## config.mk

```make
export PLATFORM = ihp-sg13g2
export DESIGN_NAME = cpu_control_fsm
export DESIGN_NICKNAME = d
export VERILOG_FILES = /design/src/rtl/cpu_ctrl_pkg.sv /design/src/rtl/cpu_control_fsm_cond_eval.sv /design/src/rtl/cpu_control_fsm.sv
export SDC_FILE = /design/constraint.sdc
export NUM_CORES = 1
export LEC_CHECK = 0
export BUFFER_PORTS_ARGS = -buffer_cell sg13g2_buf_2
export CAP_MARGIN = 20
export CORE_AREA = 25 25 88 91
export DETAILED_ROUTE_END_ITERATION = 10
export DIE_AREA = 0 0 113 116
export PLACE_DENSITY = 0.78
export SLEW_MARGIN = 20
export SYNTH_ARGS = -nofsm -noshare
export SYNTH_HDL_FRONTEND = slang
export SYNTH_HIERARCHICAL = 1
export SYNTH_SLANG_ARGS = --single-unit
```

## constraint.sdc

```tcl
create_clock -name clk -period 1.1 [get_ports clk]
set_clock_uncertainty 0.1 [all_clocks]
set_input_delay 0.11 -clock clk [delete_from_list [all_inputs] [get_ports clk]]
set_output_delay 0.11 -clock clk [all_outputs]
set_load 0.01 [all_outputs]
```

## src/rtl/cpu_ctrl_pkg.sv

```systemverilog
// ---------------------------------------------------------------------------
// cpu_ctrl_pkg
//   Shared encodings for the 16-bit CPU control unit:
//     - FSM state encoding (state_t + S_* constants)
//     - opcode / opcode-extension constants
//     - ALU operation codes driven on alu_op
//     - pc_sel / wb_sel encodings
//     - branch condition codes (carried in the Rdest field)
//     - decode_t and decode_instr(), the pure decode of one instruction
//
//   Opcode map (instr[15:12]):
//     0000 R-type (ALU op in instr[7:4])   1000 LSH group
//     0001 ANDI   0011 ORI   1110 XORI      1001 SUBI  1010 SUBCI  1011 CMPI
//     0100 special (LOAD/STOR/JAL/Jcond)    1100 Bcond
//     0101 ADDI   0110 ADDUI 0111 ADDCI     1101 MOVI
//     1111 LUI    0010 unassigned (executes as NOP)
//   Immediate ALU opcodes reuse the R-type extension value of the same
//   operation, so alu_op is simply OpCode for immediates and ImmHi_OpExt for
//   R-type.
// ---------------------------------------------------------------------------
package cpu_ctrl_pkg;

  // FSM state encoding
  typedef logic [3:0] state_t;

  localparam logic [3:0] S_FETCH   = 4'd0;
  localparam logic [3:0] S_LATCH   = 4'd1;
  localparam logic [3:0] S_DECODE  = 4'd2;
  localparam logic [3:0] S_EXEC    = 4'd3;
  localparam logic [3:0] S_LD_ADDR = 4'd4;
  localparam logic [3:0] S_LD_WB   = 4'd5;
  localparam logic [3:0] S_ST      = 4'd6;
  localparam logic [3:0] S_BRANCH  = 4'd7;
  localparam logic [3:0] S_JAL     = 4'd8;
  localparam logic [3:0] S_NOP     = 4'd9;

  // Major opcodes (instr[15:12])
  localparam logic [3:0] OP_RTYPE   = 4'b0000;
  localparam logic [3:0] OP_ANDI    = 4'b0001;
  localparam logic [3:0] OP_ORI     = 4'b0011;
  localparam logic [3:0] OP_SPECIAL = 4'b0100;
  localparam logic [3:0] OP_ADDI    = 4'b0101;
  localparam logic [3:0] OP_ADDUI   = 4'b0110;
  localparam logic [3:0] OP_ADDCI   = 4'b0111;
  localparam logic [3:0] OP_LSH     = 4'b1000;
  localparam logic [3:0] OP_SUBI    = 4'b1001;
  localparam logic [3:0] OP_SUBCI   = 4'b1010;
  localparam logic [3:0] OP_CMPI    = 4'b1011;
  localparam logic [3:0] OP_BCOND   = 4'b1100;
  localparam logic [3:0] OP_MOVI    = 4'b1101;
  localparam logic [3:0] OP_XORI    = 4'b1110;
  localparam logic [3:0] OP_LUI     = 4'b1111;

  // Extensions (instr[7:4]) inside the special group
  localparam logic [3:0] EXT_LOAD  = 4'b0000;
  localparam logic [3:0] EXT_STOR  = 4'b0100;
  localparam logic [3:0] EXT_JAL   = 4'b1000;
  localparam logic [3:0] EXT_JCOND = 4'b1100;
  // Extension inside the LSH group selecting the register shift amount
  localparam logic [3:0] EXT_LSH_REG = 4'b0100;

  // ALU operation codes presented on alu_op
  localparam logic [3:0] ALU_NONE = 4'b0000;
  localparam logic [3:0] ALU_AND  = 4'b0001;
  localparam logic [3:0] ALU_OR   = 4'b0011;
  localparam logic [3:0] ALU_ADD  = 4'b0101;
  localparam logic [3:0] ALU_ADDU = 4'b0110;
  localparam logic [3:0] ALU_ADDC = 4'b0111;
  localparam logic [3:0] ALU_LSH  = 4'b1000;
  localparam logic [3:0] ALU_SUB  = 4'b1001;
  localparam logic [3:0] ALU_SUBC = 4'b1010;
  localparam logic [3:0] ALU_CMP  = 4'b1011;
  localparam logic [3:0] ALU_MOV  = 4'b1101;
  localparam logic [3:0] ALU_XOR  = 4'b1110;

  // PC next-value select
  localparam logic [1:0] PC_SEL_INC  = 2'b00;  // PC + 1
  localparam logic [1:0] PC_SEL_DISP = 2'b01;  // PC + sext(disp)
  localparam logic [1:0] PC_SEL_REG  = 2'b10;  // reg Rsrc

  // Register file write-back select
  localparam logic [1:0] WB_SEL_ALU  = 2'b00;
  localparam logic [1:0] WB_SEL_MEM  = 2'b01;
  localparam logic [1:0] WB_SEL_LINK = 2'b10;  // PC + 1
  localparam logic [1:0] WB_SEL_LUI  = 2'b11;  // {imm8, 8'h00}

  // Condition codes (Rdest field of Bcond/Jcond)
  localparam logic [3:0] CC_EQ = 4'b0000;
  localparam logic [3:0] CC_NE = 4'b0001;
  localparam logic [3:0] CC_CS = 4'b0010;
  localparam logic [3:0] CC_CC = 4'b0011;
  localparam logic [3:0] CC_HI = 4'b0100;
  localparam logic [3:0] CC_LS = 4'b0101;
  localparam logic [3:0] CC_GT = 4'b0110;
  localparam logic [3:0] CC_LE = 4'b0111;
  localparam logic [3:0] CC_FS = 4'b1000;
  localparam logic [3:0] CC_FC = 4'b1001;
  localparam logic [3:0] CC_LO = 4'b1010;
  localparam logic [3:0] CC_HS = 4'b1011;
  localparam logic [3:0] CC_LT = 4'b1100;
  localparam logic [3:0] CC_GE = 4'b1101;
  localparam logic [3:0] CC_UC = 4'b1110;
  localparam logic [3:0] CC_NV = 4'b1111;

  // Instruction class chosen in DECODE; drives the dispatch
  typedef enum logic [2:0] {
    CLS_NOP   = 3'd0,
    CLS_ALU   = 3'd1,
    CLS_LUI   = 3'd2,
    CLS_LOAD  = 3'd3,
    CLS_STOR  = 3'd4,
    CLS_BCOND = 3'd5,
    CLS_JCOND = 3'd6,
    CLS_JAL   = 3'd7
  } instr_class_e;

  typedef struct packed {
    instr_class_e cls;
    logic [3:0]   alu_op;
    logic         alu_b_sel;  // 1: immediate operand
    logic         imm_sext;   // 1: sign-extend imm8
    logic         wr_rdest;   // ALU result written back
    logic         upd_psr;    // ALU flags captured
  } decode_t;

  // Operation codes the ALU implements through the generic R/I path
  function automatic logic is_alu_code(input logic [3:0] code);
    logic hit;
    case (code)
      ALU_AND, ALU_OR, ALU_XOR, ALU_ADD, ALU_ADDU, ALU_ADDC,
      ALU_SUB, ALU_SUBC, ALU_CMP, ALU_MOV: hit = 1'b1;
      default:                             hit = 1'b0;
    endcase
    return hit;
  endfunction

  // Logical immediates take a zero-extended imm8
  function automatic logic is_logic_code(input logic [3:0] code);
    return (code == ALU_AND) || (code == ALU_OR) || (code == ALU_XOR);
  endfunction

  // Arithmetic ops whose carry/flag results land in the PSR
  function automatic logic sets_flags(input logic [3:0] code);
    return (code == ALU_ADD) || (code == ALU_ADDC) || (code == ALU_SUB) ||
           (code == ALU_SUBC) || (code == ALU_CMP);
  endfunction

  function automatic decode_t decode_instr(input logic [3:0] op,
                                           input logic [3:0] ext);
    decode_t d;
    d     = '0;
    d.cls = CLS_NOP;
    case (op)
      OP_RTYPE: begin
        if (is_alu_code(ext)) begin
          d.cls    = CLS_ALU;
          d.alu_op = ext;
        end
      end
      OP_SPECIAL: begin
        case (ext)
          EXT_LOAD:  d.cls = CLS_LOAD;
          EXT_STOR:  d.cls = CLS_STOR;
          EXT_JAL:   d.cls = CLS_JAL;
          EXT_JCOND: d.cls = CLS_JCOND;
          default:   d.cls = CLS_NOP;
        endcase
      end
      OP_LSH: begin
        if (ext == EXT_LSH_REG) begin
          d.cls    = CLS_ALU;
          d.alu_op = ALU_LSH;
        end else if (ext[3:1] == 3'b000) begin
          // ext[0] is the sign bit of the 5-bit shift amount
          d.cls       = CLS_ALU;
          d.alu_op    = ALU_LSH;
          d.alu_b_sel = 1'b1;
          d.imm_sext  = 1'b1;
        end
      end
      OP_BCOND: d.cls = CLS_BCOND;
      OP_LUI:   d.cls = CLS_LUI;
      default: begin
        if (is_alu_code(op)) begin
          d.cls       = CLS_ALU;
          d.alu_op    = op;
          d.alu_b_sel = 1'b1;
          d.imm_sext  = !is_logic_code(op);
        end
      end
    endcase
    if (d.cls == CLS_ALU) begin
      d.wr_rdest = (d.alu_op != ALU_CMP);
      d.upd_psr  = sets_flags(d.alu_op);
    end
    return d;
  endfunction

endpackage

```

## src/rtl/cpu_control_fsm_cond_eval.sv

```systemverilog
// ---------------------------------------------------------------------------
// cond_eval
//   Combinational branch-condition evaluator.
//   Ports:
//     cond [3:0] : condition code (Rdest field of Bcond/Jcond)
//     psr  [4:0] : processor flags {C, L, F, Z, N}
//     take       : 1 when the condition holds
// ---------------------------------------------------------------------------
module cond_eval
  import cpu_ctrl_pkg::*;
(
  input  logic [3:0] cond,
  input  logic [4:0] psr,
  output logic       take
);

  logic flag_c;
  logic flag_l;
  logic flag_f;
  logic flag_z;
  logic flag_n;

  assign {flag_c, flag_l, flag_f, flag_z, flag_n} = psr;

  always_comb begin
    take = 1'b0;
    case (cond)
      CC_EQ:   take = flag_z;
      CC_NE:   take = !flag_z;
      CC_CS:   take = flag_c;
      CC_CC:   take = !flag_c;
      CC_HI:   take = flag_l;
      CC_LS:   take = !flag_l;
      CC_GT:   take = flag_n;
      CC_LE:   take = !flag_n;
      CC_FS:   take = flag_f;
      CC_FC:   take = !flag_f;
      CC_LO:   take = !flag_l && !flag_z;
      CC_HS:   take = flag_l || flag_z;
      CC_LT:   take = !flag_n && !flag_z;
      CC_GE:   take = flag_n || flag_z;
      CC_UC:   take = 1'b1;
      CC_NV:   take = 1'b0;
      default: take = 1'b0;
    endcase
  end

endmodule

```

## src/rtl/cpu_control_fsm.sv

```systemverilog
// ---------------------------------------------------------------------------
// cpu_control_fsm
//   Multi-cycle Moore control unit for the 16-bit CPU. One instruction per
//   pass: FETCH -> LATCH -> DECODE -> execute state(s) -> FETCH.
//   All outputs are combinational from the state register, the instruction
//   fields held in the datapath's instr register, and the PSR.
//
//   Ports:
//     clk          : system clock, rising edge
//     reset_n      : asynchronous active-low reset (forces FETCH)
//     OpCode       : instr[15:12]
//     Rdest        : instr[11:8], condition code for Bcond/Jcond
//     ImmHi_OpExt  : instr[7:4]
//     ImmLo_Rsrc   : instr[3:0]
//     psr          : flags {C, L, F, Z, N}
//     instr_en     : latch mem_rd_data into instr register
//     pc_en        : load PC
//     pc_sel       : 00 PC+1, 01 PC+sext(disp), 10 reg Rsrc
//     mem_addr_sel : 0 PC, 1 reg Rsrc
//     mem_wr_en    : memory write strobe
//     reg_wr_en    : register file write to Rdest
//     wb_sel       : 00 ALU, 01 mem_rd_data, 10 PC+1, 11 {imm8,8'h00}
//     alu_b_sel    : 0 reg Rsrc, 1 immediate
//     imm_sext     : 1 sign-extend imm8, 0 zero-extend
//     alu_op       : ALU operation (cpu_ctrl_pkg ALU_*)
//     psr_en       : capture ALU flags into PSR
// ---------------------------------------------------------------------------
module cpu_control_fsm
  import cpu_ctrl_pkg::*;
#(
  parameter int PC_DISP_W = 8
)
(
  input  logic       clk,
  input  logic       reset_n,
  input  logic [3:0] OpCode,
  input  logic [3:0] Rdest,
  input  logic [3:0] ImmHi_OpExt,
  input  logic [3:0] ImmLo_Rsrc,
  input  logic [4:0] psr,
  output logic       instr_en,
  output logic       pc_en,
  output logic [1:0] pc_sel,
  output logic       mem_addr_sel,
  output logic       mem_wr_en,
  output logic       reg_wr_en,
  output logic [1:0] wb_sel,
  output logic       alu_b_sel,
  output logic       imm_sext,
  output logic [3:0] alu_op,
  output logic       psr_en
);

  state_t  state_reg;
  state_t  state_next;
  decode_t dec;
  logic    cond_take;

  // The branch displacement {ImmHi_OpExt, ImmLo_Rsrc} is sign-extended and
  // added by the datapath; control only needs to know which PC source to
  // pick. The sink below ties the field width to PC_DISP_W.
  logic [PC_DISP_W-1:0] unused_branch_disp;
  assign unused_branch_disp = {ImmHi_OpExt, ImmLo_Rsrc};

  // Decode is purely a function of the held fields, so it is equally valid
  // in DECODE and in every execute state that follows.
  always_comb begin
    dec = decode_instr(OpCode, ImmHi_OpExt);
  end

  // psr only matters in BRANCH; a flag write in EXEC lands on the edge that
  // leaves EXEC, so the following instruction's BRANCH sees it.
  cond_eval u_cond_eval (
    .cond (Rdest),
    .psr  (psr),
    .take (cond_take)
  );

  always_ff @(posedge clk or negedge reset_n) begin
    if (!reset_n) begin
      state_reg <= S_FETCH;
    end else begin
      state_reg <= state_next;
    end
  end

  always_comb begin
    state_next = S_FETCH;
    case (state_reg)
      S_FETCH:  state_next = S_LATCH;
      S_LATCH:  state_next = S_DECODE;
      S_DECODE: begin
        case (dec.cls)
          CLS_ALU:   state_next = S_EXEC;
          CLS_LUI:   state_next = S_EXEC;
          CLS_LOAD:  state_next = S_LD_ADDR;
          CLS_STOR:  state_next = S_ST;
          CLS_BCOND: state_next = S_BRANCH;
          CLS_JCOND: state_next = S_BRANCH;
          CLS_JAL:   state_next = S_JAL;
          CLS_NOP:   state_next = S_NOP;
          default:   state_next = S_NOP;
        endcase
      end
      S_LD_ADDR: state_next = S_LD_WB;
      // Every terminal state returns to FETCH; listed for readability.
      S_EXEC, S_LD_WB, S_ST, S_BRANCH, S_JAL, S_NOP: state_next = S_FETCH;
      default:   state_next = S_FETCH;
    endcase
  end

  always_comb begin
    instr_en     = 1'b0;
    pc_en        = 1'b0;
    pc_sel       = PC_SEL_INC;
    mem_addr_sel = 1'b0;
    mem_wr_en    = 1'b0;
    reg_wr_en    = 1'b0;
    wb_sel       = WB_SEL_ALU;
    alu_b_sel    = 1'b0;
    imm_sext     = 1'b0;
    alu_op       = ALU_NONE;
    psr_en       = 1'b0;

    case (state_reg)
      // FETCH presents PC as the address; the synchronous memory returns
      // the word one cycle later, which LATCH captures.
      S_FETCH: mem_addr_sel = 1'b0;
      S_LATCH: instr_en = 1'b1;
      S_DECODE: begin
      end
      S_EXEC: begin
        pc_en  = 1'b1;
        pc_sel = PC_SEL_INC;
        if (dec.cls == CLS_LUI) begin
          wb_sel    = WB_SEL_LUI;
          reg_wr_en = 1'b1;
        end else begin
          wb_sel    = WB_SEL_ALU;
          alu_op    = dec.alu_op;
          alu_b_sel = dec.alu_b_sel;
          imm_sext  = dec.imm_sext;
          reg_wr_en = dec.wr_rdest;
          psr_en    = dec.upd_psr;
        end
      end
      S_LD_ADDR: mem_addr_sel = 1'b1;
      S_LD_WB: begin
        wb_sel    = WB_SEL_MEM;
        reg_wr_en = 1'b1;
        pc_en     = 1'b1;
        pc_sel    = PC_SEL_INC;
      end
      // Single-cycle state, so the write strobe cannot stretch; an async
      // reset drops it in the same cycle.
      S_ST: begin
        mem_addr_sel = 1'b1;
        mem_wr_en    = 1'b1;
        pc_en        = 1'b1;
        pc_sel       = PC_SEL_INC;
      end
      S_BRANCH: begin
        pc_en = 1'b1;
        if (cond_take) begin
          pc_sel = (dec.cls == CLS_BCOND) ? PC_SEL_DISP : PC_SEL_REG;
        end else begin
          pc_sel = PC_SEL_INC;
        end
      end
      // Link write and jump share one edge: the PC reads reg Rsrc before
      // the register file commits PC+1, even when Rdest == Rsrc.
      S_JAL: begin
        wb_sel    = WB_SEL_LINK;
        reg_wr_en = 1'b1;
        pc_en     = 1'b1;
        pc_sel    = PC_SEL_REG;
      end
      S_NOP: begin
        pc_en  = 1'b1;
        pc_sel = PC_SEL_INC;
      end
      default: begin
      end
    endcase
  end

endmodule
```

==> results of run 1 <==
-- metal layers --
metal   up-vias  wire [microns]
Metal5        -               0
Metal4        0             384
Metal3       57            2180
Metal2      721            3260
Metal1      804               -
-- synthesized netlist by cell type (all sizes together) (5+ instances only) --
| cell | n |
|---|---|
| inv | 9 |
| and2 | 6 |
| nand4 | 5 |
| nand2b | 9 |
| buf | 7 |
| o21ai | 14 |
| nor3 | 6 |
| a21oi | 15 |
| nor2 | 19 |
| or2 | 5 |
| nor4 | 7 |
| nand3 | 18 |
| nor2b | 7 |
| nand2 | 14 |
-- cell type report --
type / count / area (sq um)
multi-input combinational: 143 / 1520
timing repair buffer: 114 / 1140
fill: 203 / 1070
inverter: 9 / 56.2
sequential: 4 / 200
clock buffer: 3 / 27.2
-- path summary, 6_finish.rpt --
check	end	startpoint	slack [ns]
setup / recovery	psr_en	OpCode[2]	-0.19
hold / removal	state_reg[2]	reset_n	0.07
setup reg to reg	state_reg[0]	state_reg[3]	0.08
hold reg to reg	state_reg[2]	state_reg[0]	0.36
max in group asynchronous	state_reg[3]	reset_n	0.81
min in group clk	state_reg[2]	state_reg[0]	0.36
-- what timing repair did --
item	in CTS	in global routing
endpoints found under the setup margin	13	19
setup buffers	3	5
hold buffers	0	0
pin swaps	10	16
gates resized for setup	18	34
-- cell families (layout without fill, tap and decap cells) --
kind of cell | count (synthesis) | in the layout | synth area share, %
multiplexers | 1 | 1 | 1.06
XOR/XNOR | 3 | 3 | 2.54
AND/OR/NAND/NOR | 101 | 101 | 54.9
buffers and inverters | 16 | 126 | 7.83
flip-flops | 4 | 4 | 11.4
AO/OA/AOI/OAI | 38 | 38 | 22.2
-- metrics by stage --
step	cell area [sq um]	utilization, %	hold slack, ns
floorplan	1720	-	0.107
global placement	2530	63.2	0.207
detailed placement	2530	63.2	0.216
CTS	2720	67.9	0.0746
global route	2940	73.4	0.0600
finish	2940	73.4	0.0695
-- power groups by stage --
stage                     Combinational [W]  Sequential [W]  Clock (W)
final                              0.000829        0.000286  0.0000896
after global routing               0.000898        0.000289   0.000104
after CTS                          0.000709        0.000272  0.0000892
after detailed placement           0.000656        0.000274          0
after global placement             0.000641        0.000272          0
after floorplan                    0.000350        0.000285          0
==> results summary, run 1 <==
The routed layout has 1,582 vias. At the worst endpoint, the arrival time is between 1 and 1.5 ns. The clock transition at the register clock pins on the worst setup and hold paths after CTS came out at 0.03 ns. The start-to-end type of the worst setup path is input port to output port. The overflow left after global routing came out at 0. The effective utilization at floorplan is 42.8%. The path class of the tightest hold or removal check is input port to asynchronous set/reset pin. Counting stages on the worst path, the most repeated cell is o21ai_1. In this run the cell area of the synthesized design comes to around 0.0017 sq mm.

The time the final worst path needs with I/O delays and setup came out at 1.29 ns. The overall die area came out at 0.0131 sq mm. The number of synthesized register bits came out at 4. The count of buffering cells on the critical path with inverters included is 2. The relative max-transition margin is just over 90%. The number of standard cells after synthesis is 163. The flow ran to the end, but the final reports show violations. The fraction of power consumed by the clock network is roughly 7.4%.

The number of iterations in the first detailed-routing pass is 4. The cell internal power dissipation is 0.000708 W. Setup repair after global routing could not meet its margin everywhere.

The largest stage delay on the critical path is 0.19 ns. The remaining routing DRC violations is 0. At the end of the flow, the number of nets in the layout was 298. The first global-routing pass estimated about 8.7 mm of wire. CTS placed an instance of buf_2 at the clock tree root. The via count of the first global-routing pass came out at 1,465. In this run the power spent charging and discharging nets is 0.000497 W.

The tree built by TritonCTS fans out to 4 sinks. The number of antenna violations at the first check in global routing is 0. The area of the core is 0.00401 sq mm.

The global-route usage over all layers came out at 5.66%. dfrbpq_1 takes more of the synthesized area than any other cell. The max-slew violation count is 0. The checks that failed: negative setup slack. The number of nets in the synthesized netlist is 186.

The Metal4 routing resource usage after global routing came out at 0.387%. The transition time at the pin with the least slew margin came out at 0.184 ns. The most common library cell in the layout ignoring fill and taps is buf_1. The setup slack after layout is -0.190 ns.

The die is ~120 microns tall. The number of buffers created by CTS is 3. Global routing consumed, on the Metal3 layer, 7.42% of the routing resources. During synthesis, Yosys emitted a total of 4 warnings. The worst-path maximum fanout came out at 3. The part of the total power dissipated in sequential elements came out at 23.8%. Routability-driven placement finished with a final weighted congestion of 0.524. The share of cells above drive strength 1 came out at between 30 and 40%.

The CTS H-tree depth is 1. For the final routed database, the setup TNS stands at -0.861 ns. Metal2 is the most crowded layer. The routed length per instance came out at ~21 microns. The signal on the critical path passes through buf_16, or3_1, nor4_2, o21ai_1, and2_2, or2_1, o21ai_1, buf_2.

The number of flip-flops in the largest register is 4. Clock latency on the worst-skew pair, taken at its later pin, is 0.14 ns. The leakage power figure is 90.2 nW. For this run, the leading register cell type out of synthesis is dfrbpq_1. In this design, the largest share of critical-path delay is due to simple AND/OR/NAND/NOR gates.

Dividing total power by cell area gives a power density of around 400 mW/mm^2. The cell depth of the worst setup path came out at 8. The achievable clock frequency came out at 775 MHz.

The top cell types in the final layout, fill and taps aside, are buf_1, buf_2, nand3_1. The initialized floorplan defines 17 standard-cell rows. Buffers placed on the I/O ports in this run total 34. The synthesized netlist contains 28 unique library cells. The post-layout instance count excluding filler cells came out at 273. The area added between synthesis and finish came out at 71.7%. The maximum resistive drop on vdd is 9460 uV. The largest net degree at the start of global routing came out at 9.

The switching part of the total came out at 41.2%. The half-perimeter wire length after detailed placement came out at roughly 4.5 mm. The setup violation total in the final timing report is 11. After detailed routing, the number of vias per cell comes to 5.79. The data required time of the critical path is 0.89 ns. The number of buffers between clock root and the deepest sink came out at 2.

The count of placed standard cells including taps came out at 266. The count of endpoints failing hold in the final timing report came out at 0. The TritonCTS clock tree is built. In this run, the number of DRC markers left after iteration 0 of detailed routing was 111. The slowest stage of the critical path is the or3_1 cell. The total of max-cap violations came out at 0. The share of total power in combinational logic is 68.8%. The residual antenna-violating net count after detailed routing came out at 0.

STA classifies the critical path endpoint as an output port. The Metal2 global-route usage is 15.7%. The fraction of the yosys area taken by sequential cells came out at between 10% and 20%. The total detailed-routing wirelength came out at between 5 and 6 mm. The share of synthesized area in the top cell type comes to 11.4%.

The max-fanout violation count came to 0. Dividing the final minimum period by the clock period gives 117%. The synthesized area per cell is 10.5 sq um.

By area the synthesized netlist is led by dfrbpq_1, nand3_1, nor2_1. The cell depth of the worst flop-to-flop path is 6. The worst setup path is launched from an input port. The worst setup slack after placement is -0.175 ns.

From left edge to right edge, the die measures 113 microns. After layout, the design draws a total of between 0.001 and 0.0015 W. The number of diodes is 0. The count of boundary I/O pins came out at 39.

The number of tap instances is 0.
No activity file was read; power rests on OpenSTA's default activity.
==> run 2: changes to the inputs <==
Settings changed: PLACE_DENSITY 0.78 to not set, PLACE_DENSITY_LB_ADDON set to 0.08, SLEW_MARGIN 20 to 0.
==> run 2 against run 1 <==
The flow still finishes with violations (negative setup slack). Setup slack better by 0.0072 ns. Combinational power up 12%. Routed wire length up 9.8%. Sequential power about the same. Design area up 5.9%. Clock-buffer cell count unchanged. Die area unchanged. Total power up 8.3%. Hold slack better by 0.0034 ns. First-iteration DRC count up 48%. Critical path type unchanged.
==> results summary, run 2 (synthesized netlist as in run 1, its figures left out) <==
The largest stage delay on the critical path is 0.21 ns (was 0.19 ns). The worst-case register-to-register setup slack is 0.06 ns (was 0.08 ns). The via count of the first global-routing pass is 1,520 (was 1,465).

The multi-input gate area in the final layout came out at 0.00151 sq mm (was 0.00152 sq mm). The cell depth of the worst flop-to-flop path came to 6 (unchanged). The launching element type of the critical path is an input port (unchanged). The count of boundary I/O pins is 39 (unchanged). The setup violation total in the final timing report came to 13 (was 11). The class of the worst hold path was input port to asynchronous set/reset pin (unchanged). The per-cell via count in the routed design was 6.06 (was 5.79). The share of cells above drive strength 1 was 36.1% (was 34.1%). The worst flop-to-flop path startpoint is state_reg[2] (was state_reg[3]).

The capture instance of the worst register-to-register path is state_reg[0] (unchanged). The total of max-cap violations came out at 0 (unchanged). The start-to-end type of the worst setup path is input port to output port (unchanged). The data arrival at the endpoint of the critical path is 1.07 ns (was 1.08 ns). The achievable clock frequency came to 780 MHz (was 775 MHz). The largest net degree at the start of global routing came out at 9 (unchanged). The number of antenna violations at the first check in global routing came out at 0 (unchanged). The category of cells accounting for the largest share of critical-path delay is simple AND/OR/NAND/NOR gates (unchanged). The relative max-transition margin is 93.0% (was 92.7%). The total detailed-routing wirelength came to 6.39 mm (was 5.82 mm). The count of endpoints failing hold in the final timing report was 0 (unchanged). Top library cells by usage in the layout, fill and taps aside: buf_1, buf_2, nand3_1 (unchanged). The most common library cell in the layout ignoring fill and taps is buf_1 (unchanged). The cell with the most instances on the worst path is nor4_2 (was o21ai_1). The setup slack after layout is -0.183 ns (was -0.190 ns). The post-layout net count came out at 299 (was 298). The worst-path maximum fanout came out at 3 (unchanged). The time the final worst path needs with I/O delays and setup is 1.28 ns (was 1.29 ns). The CTS H-tree depth came to 1 (unchanged).

Failing checks: negative setup slack (unchanged). The global placement routability congestion is 0.526 (was 0.524). The first-pass GRT wire length is 9.04 mm (was 8.65 mm). The routed length on Metal3 came out at 2.36 mm (was 2.18 mm). The number of diodes came out at 0 (unchanged). The Metal4 wire length is 396 microns (was 384 microns). The starting DRC count in detailed routing is 164 (was 111). The die outline width came out at 113 microns (unchanged). The launch point of the worst path was OpCode[2] (unchanged). The cell row count is 17 (unchanged). The die outline height is 116 microns (unchanged).

The number of tap instances was 0 (unchanged). The effective utilization at floorplan is 42.8% (unchanged). The highest-delay cell along the critical path is or3_1 (unchanged). The number of buffers created by CTS is 3 (unchanged). The number of clock sinks came to 4 (unchanged). The post-placement cell area is 0.00250 sq mm (was 0.00253 sq mm). The clock transition at the register clock pins on the worst setup and hold paths after CTS came out at 0.03 ns (about the same). The number of flip-flops in the largest register came out at 4 (unchanged).

The count of buffering cells on the critical path with inverters included came out at 2 (unchanged). The wire length on Metal2 is 3.63 mm (was 3.26 mm). Unrepaired setup endpoints after global routing: true (unchanged).

Ordered cell list for the critical path: buf_16, or3_1, nor4_2, o21ai_1, and3_2, nor4_2, nand2b_1, buf_2 (was buf_16, or3_1, nor4_2, o21ai_1, and2_2, or2_1, o21ai_1, buf_2). The final cell utilization of the core is 77.8% (was 73.4%). The layout filler cell count is 189 (was 203). The count of placed standard cells including taps came out at 262 (was 266). The maximum resistive drop on vdd came out at 3370 uV (was 9460 uV).

The transition time at the pin with the least slew margin is 0.177 ns (was 0.184 ns). The sequential cell area came to 203 sq um (was 200 sq um). The number of buffers between clock root and the deepest sink is 2 (unchanged). The kind of end point of the critical path is an output port (unchanged). The post-layout instance count excluding filler cells is 274 (was 273). The residual antenna-violating net count after detailed routing came to 0 (unchanged). The max-fanout violation count was 0 (unchanged). The cell area after layout was 0.00312 sq mm (was 0.00294 sq mm). The root buffer cell is buf_2 (unchanged). The clock latency on the worst-skew pair is 0.14 ns (about the same). The overall die area came out at 0.0131 sq mm (unchanged).

The global-route usage over all layers is 5.85% (was 5.66%). The TritonCTS clock tree is built (unchanged). The number of iterations in the first detailed-routing pass came to 4 (unchanged).

The routed via count came out at 1,660 (was 1,582). The area of the core came out at 0.00401 sq mm (unchanged). The number of input and output port buffers inserted is 34 (unchanged). The sum of negative setup slack is -0.933 ns (was -0.861 ns). The remaining routing DRC violations came out at 0 (unchanged). The area added between synthesis and finish came to 81.9% (was 71.7%). Outcome: finished, violations left (unchanged).

The routed length per instance is 23.3 microns (was 21.3 microns). The data required time of the critical path came out at 0.89 ns (about the same). The leakage power figure came out at 85.3 nW (was 90.2 nW).

The max-slew violation count is 0 (unchanged). The overflow left after global routing came to 0 (unchanged). The half-perimeter wire length after detailed placement is 4.59 mm (was 4.53 mm). The final worst-path cycle share is 117% (about the same).

The power per unit of standard cell area came out at 418 mW/mm^2 (was 409 mW/mm^2).
## run 2: cell types whose count changed in the layout (fill, tap and decap cells not counted), sizes merged
cell and delta:
buf +1
## run 2: worst max-delay path by stage
stage	slack, ns	cells after the start	endpoint
2_1_floorplan	-0.02	7	reg_wr_en
3_3_place_gp	-0.16	9	reg_wr_en
6_report	-0.18	8	reg_wr_en
3_5_place_dp	-0.19	9	reg_wr_en
5_1_grt	-0.26	8	reg_wr_en
4_1_cts	-0.15	8	reg_wr_en
## run 2: per-stage QoR
step	power [W]	setup slack [ns]	hold slack, ns
2_1_floorplan	0.000635	-0.0191	0.107
3_3_place_gp	0.000913	-0.158	0.206
3_5_place_dp	0.000926	-0.187	0.212
4_1_cts	0.00111	-0.154	0.0705
5_1_grt	0.00139	-0.260	0.0583
6_report	0.00130	-0.183	0.0729
## run 2: report_power, final
part | total, W | internal, W | switching, W
Clock | 0.0000940 | 0.0000533 | 0.0000407
Sequential | 0.000285 | 0.000267 | 0.0000186
Combinational | 0.000925 | 0.000467 | 0.000458
## run 2: area by class of cell
cell class	count	area share, %
timing repair buffer	115	42.5
multi-input combinational	143	48.4
clock buffer	3	0.873
inverter	9	1.69
sequential	4	6.52
## run 2: worst register-to-register path: stages (launching register included)
cell	delay [ns]
dfrbpq_2	0.20
buf_8	0.09
nor4_2	0.18
inv_1	0.08
a21oi_2	0.09
nand3_1	0.12
nand3_1	0.06
## run 2: metal layers
metal   track usage (%)  vias to the layer above  part of all wire [%]
Metal5                0                        -                     0
Metal4            0.352                        0                   6.2
Metal3             8.12                       90                    37
Metal2             15.7                      761                    57
Metal1                -                      809                     -
## run 2: timing repair
item,CTS,global route
setup buffers,6,9
endpoints found under the setup margin,15,19
endpoints found under the hold margin,0,0
hold buffers,0,0
pin swaps,17,16
gates resized for setup,34,39
==> run 3: changes to the inputs <==
--- a/config.mk
+++ b/config.mk
@@ -7,2 +7,3 @@
 export LEC_CHECK = 0
+export ABC_CLOCK_PERIOD_IN_PS = 1100
 export BUFFER_PORTS_ARGS = -buffer_cell sg13g2_buf_2
--- a/constraint.sdc
+++ b/constraint.sdc
@@ -4,2 +4,2 @@
 set_output_delay 0.11 -clock clk [all_outputs]
-set_load 0.01 [all_outputs]
+set_load 0.005 [all_outputs]
==> run 3 against run 2 <==
The flow still finishes with violations (negative setup slack). Hold slack lost 0.0083 ns. Utilization grew 1.1 points. Non-clock buffer count shrank 2. Design area grew 1.5%. Setup slack gained 0.0081 ns. Die area is the same. Combinational power shrank 3.2%. First-iteration DRC count grew 15%. Critical endpoint unchanged.
==> results summary, run 3 (synthesized netlist as in run 1, its figures left out) <==
The number of input and output port buffers inserted was 34 (unchanged). The number of buffers created by CTS is 3 (unchanged). Outcome: finished, violations left (unchanged).

The cell row count is 17 (unchanged). The final worst-path cycle share is 116% (was 117%). The area of the core came out at 0.00401 sq mm (unchanged).

The leakage power figure is 82.7 nW (was 85.3 nW). The number of flip-flops in the largest register came out at 4 (unchanged). The clock latency on the worst-skew pair was 0.14 ns (about the same). The routed via count is 1,632 (was 1,660). The overflow left after global routing was 0 (unchanged). The max-slew violation count came out at 0 (unchanged). The routed length per instance came out at 22.2 microns (was 23.3 microns). The max-fanout violation count is 0 (unchanged).

The data arrival at the endpoint of the critical path is 1.06 ns (was 1.07 ns). The die outline width is 113 microns (unchanged). The number of tap instances is 0 (unchanged). The TritonCTS clock tree is built (unchanged). The relative max-transition margin came out at 92.1% (was 93.0%). The CTS H-tree depth came out at 1 (unchanged).

The area added between synthesis and finish is 84.6% (was 81.9%). The launching element type of the critical path is an input port (unchanged). The cell internal power dissipation came to 0.000790 W (was 0.000787 W). The residual antenna-violating net count after detailed routing came out at 0 (unchanged). The cell depth of the worst flop-to-flop path is 6 (unchanged).

The count of endpoints failing hold in the final timing report came out at 0 (unchanged). The largest net degree at the start of global routing came out at 8 (was 9). Unrepaired setup endpoints after global routing: true (unchanged). The global placement routability congestion came out at 0.523 (was 0.526).

The time the final worst path needs with I/O delays and setup is 1.27 ns (was 1.28 ns). The number of antenna violations at the first check in global routing came out at 0 (unchanged). The per-cell via count in the routed design was 6.00 (was 6.06). The transition time at the pin with the least slew margin is 0.199 ns (was 0.177 ns). The part of the total power dissipated in sequential elements is 22.6% (was 21.9%). The sum of negative setup slack is -0.806 ns (was -0.933 ns). The switching part of the total was 38.0% (was 39.7%). The worst setup slack after placement was -0.180 ns (was -0.187 ns). The effective utilization at floorplan came out at 42.8% (unchanged). Top library cells by usage in the layout, fill and taps aside: buf_1, buf_2, nand3_1 (unchanged). The share of total power in combinational logic came out at 70.3% (was 70.9%). The post-placement cell area is 0.00250 sq mm (about the same). The worst flop-to-flop path startpoint is state_reg[1] (was state_reg[2]). The remaining routing DRC violations is 0 (unchanged). The number of diodes came to 0 (unchanged). The root buffer cell is buf_2 (unchanged). The overall die area came out at 0.0131 sq mm (unchanged). The maximum resistive drop on vdd is 2530 uV (was 3370 uV). The start-to-end type of the worst setup path is input port to output port (unchanged). The worst-path maximum fanout is 3 (unchanged). The total detailed-routing wirelength came out at 6.04 mm (was 6.39 mm).

The half-perimeter wire length after detailed placement came out at 4.62 mm (was 4.59 mm). The setup slack after layout is -0.175 ns (was -0.183 ns). The post-layout net count is 297 (was 299). The setup violation total in the final timing report came to 12 (was 13). The fraction of power consumed by the clock network came out at 7.2% (about the same). The clock transition at the register clock pins on the worst setup and hold paths after CTS was 0.03 ns (about the same).

The layout filler cell count came out at 192 (was 189). The count of boundary I/O pins was 39 (unchanged). The number of clock sinks was 4 (unchanged). The kind of end point of the critical path is an output port (unchanged). The worst-case register-to-register setup slack came out at 0.14 ns (was 0.06 ns). The number of buffers between clock root and the deepest sink came out at 2 (unchanged). The total of max-cap violations is 0 (unchanged). The capture instance of the worst register-to-register path is state_reg[1] (was state_reg[0]). The starting DRC count in detailed routing came out at 189 (was 164). The most common library cell in the layout ignoring fill and taps is buf_1 (unchanged). Failing checks: negative setup slack (unchanged). The via count of the first global-routing pass came out at 1,421 (was 1,520). The data required time of the critical path is 0.89 ns (about the same). The share of cells above drive strength 1 is 39.0% (was 36.1%). The first-pass GRT wire length is 8.40 mm (was 9.04 mm).

The number of iterations in the first detailed-routing pass is 4 (unchanged). The switching power of the nets came out at 0.000483 W (was 0.000518 W). The power per unit of standard cell area came out at 402 mW/mm^2 (was 418 mW/mm^2). The cell area after layout came out at 0.00316 sq mm (was 0.00312 sq mm). The global-route usage over all layers came to 5.50% (was 5.85%). The achievable clock frequency came to 785 MHz (was 780 MHz). The die outline height came out at 116 microns (unchanged). The class of the worst hold path is input port to asynchronous set/reset pin (unchanged).
==> run 3: cell types whose count changed in the layout (fill, tap and decap cells not counted), sizes merged <==
| cell | before | now |
|---|---|---|
| buf | 118 | 116 |
==> run 3: cell type report <==
cell class,instances,area [sq um],area share [%]
flip-flops and latches,4,201,6.36
clock buffers,3,27.2,0.860
multi-input cells,143,1550,49.0
inverters,9,61.7,1.95
repair buffers,113,1320,41.9
==> run 3: repair_timing <==
item / CTS / global route
setup buffers: 2 / 6
endpoints found under the setup margin: 15 / 19
endpoints found under the hold margin: 0 / 0
resized for setup: 18 / 67
hold buffers: 0 / 0
pin swaps: 12 / 28
==> run 3: stage by stage <==
step                      instances  util, %  hold WS [ns]  total power, W
final                           272     78.9        0.0646         0.00127
after global routing            272     78.9        0.0622         0.00136
after CTS                       267     67.1        0.0640         0.00104
after detailed placement        262     62.4         0.210        0.000902
after global placement          262     62.4         0.205        0.000884
after floorplan                 163        -         0.107        0.000612
==> run 3: routing by layer <==
| layer | track usage [%] | vias up | share of wire [%] | wire length (microns) |
|---|---|---|---|---|
| Metal5 | 0 | - | 0 | 0 |
| Metal1 | - | 803 | - | - |
| Metal4 | 0.141 | 0 | 6.4 | 388 |
| Metal2 | 15.3 | 742 | 56 | 3400 |
| Metal3 | 7.42 | 87 | 37 | 2250 |
==> run 3: worst max-delay path by stage <==
| stage | startpoint | end | slack (ns) | cells past startpoint |
|---|---|---|---|---|
| after floorplan | OpCode[0] | reg_wr_en | -0.004 | 7 |
| after global placement | OpCode[1] | state_reg[0] | -0.14 | 9 |
| after detailed placement | OpCode[2] | state_reg[0] | -0.18 | 9 |
| after CTS | OpCode[0] | reg_wr_en | -0.14 | 8 |
| after global routing | OpCode[1] | reg_wr_en | -0.26 | 8 |
| final | OpCode[1] | reg_wr_en | -0.17 | 8 |
==> run 3: power by group through the flow <==
stage          clock [W]  sequential [W]  combinational [W]
2_1_floorplan          0        0.000285           0.000326
3_3_place_gp           0        0.000274           0.000609
3_5_place_dp           0        0.000275           0.000627
4_1_cts        0.0000921        0.000274           0.000675
5_1_grt         0.000100        0.000290           0.000971
6_report       0.0000912        0.000287           0.000895
==> run 3: worst max-delay path, cell delays in order <==
cell and delay, ns:
buf_16 0.06, or3_1 0.19, nor4_2 0.14, o21ai_1 0.15
and3_2 0.13, nor4_2 0.11, nand2b_1 0.09, buf_2 0.08
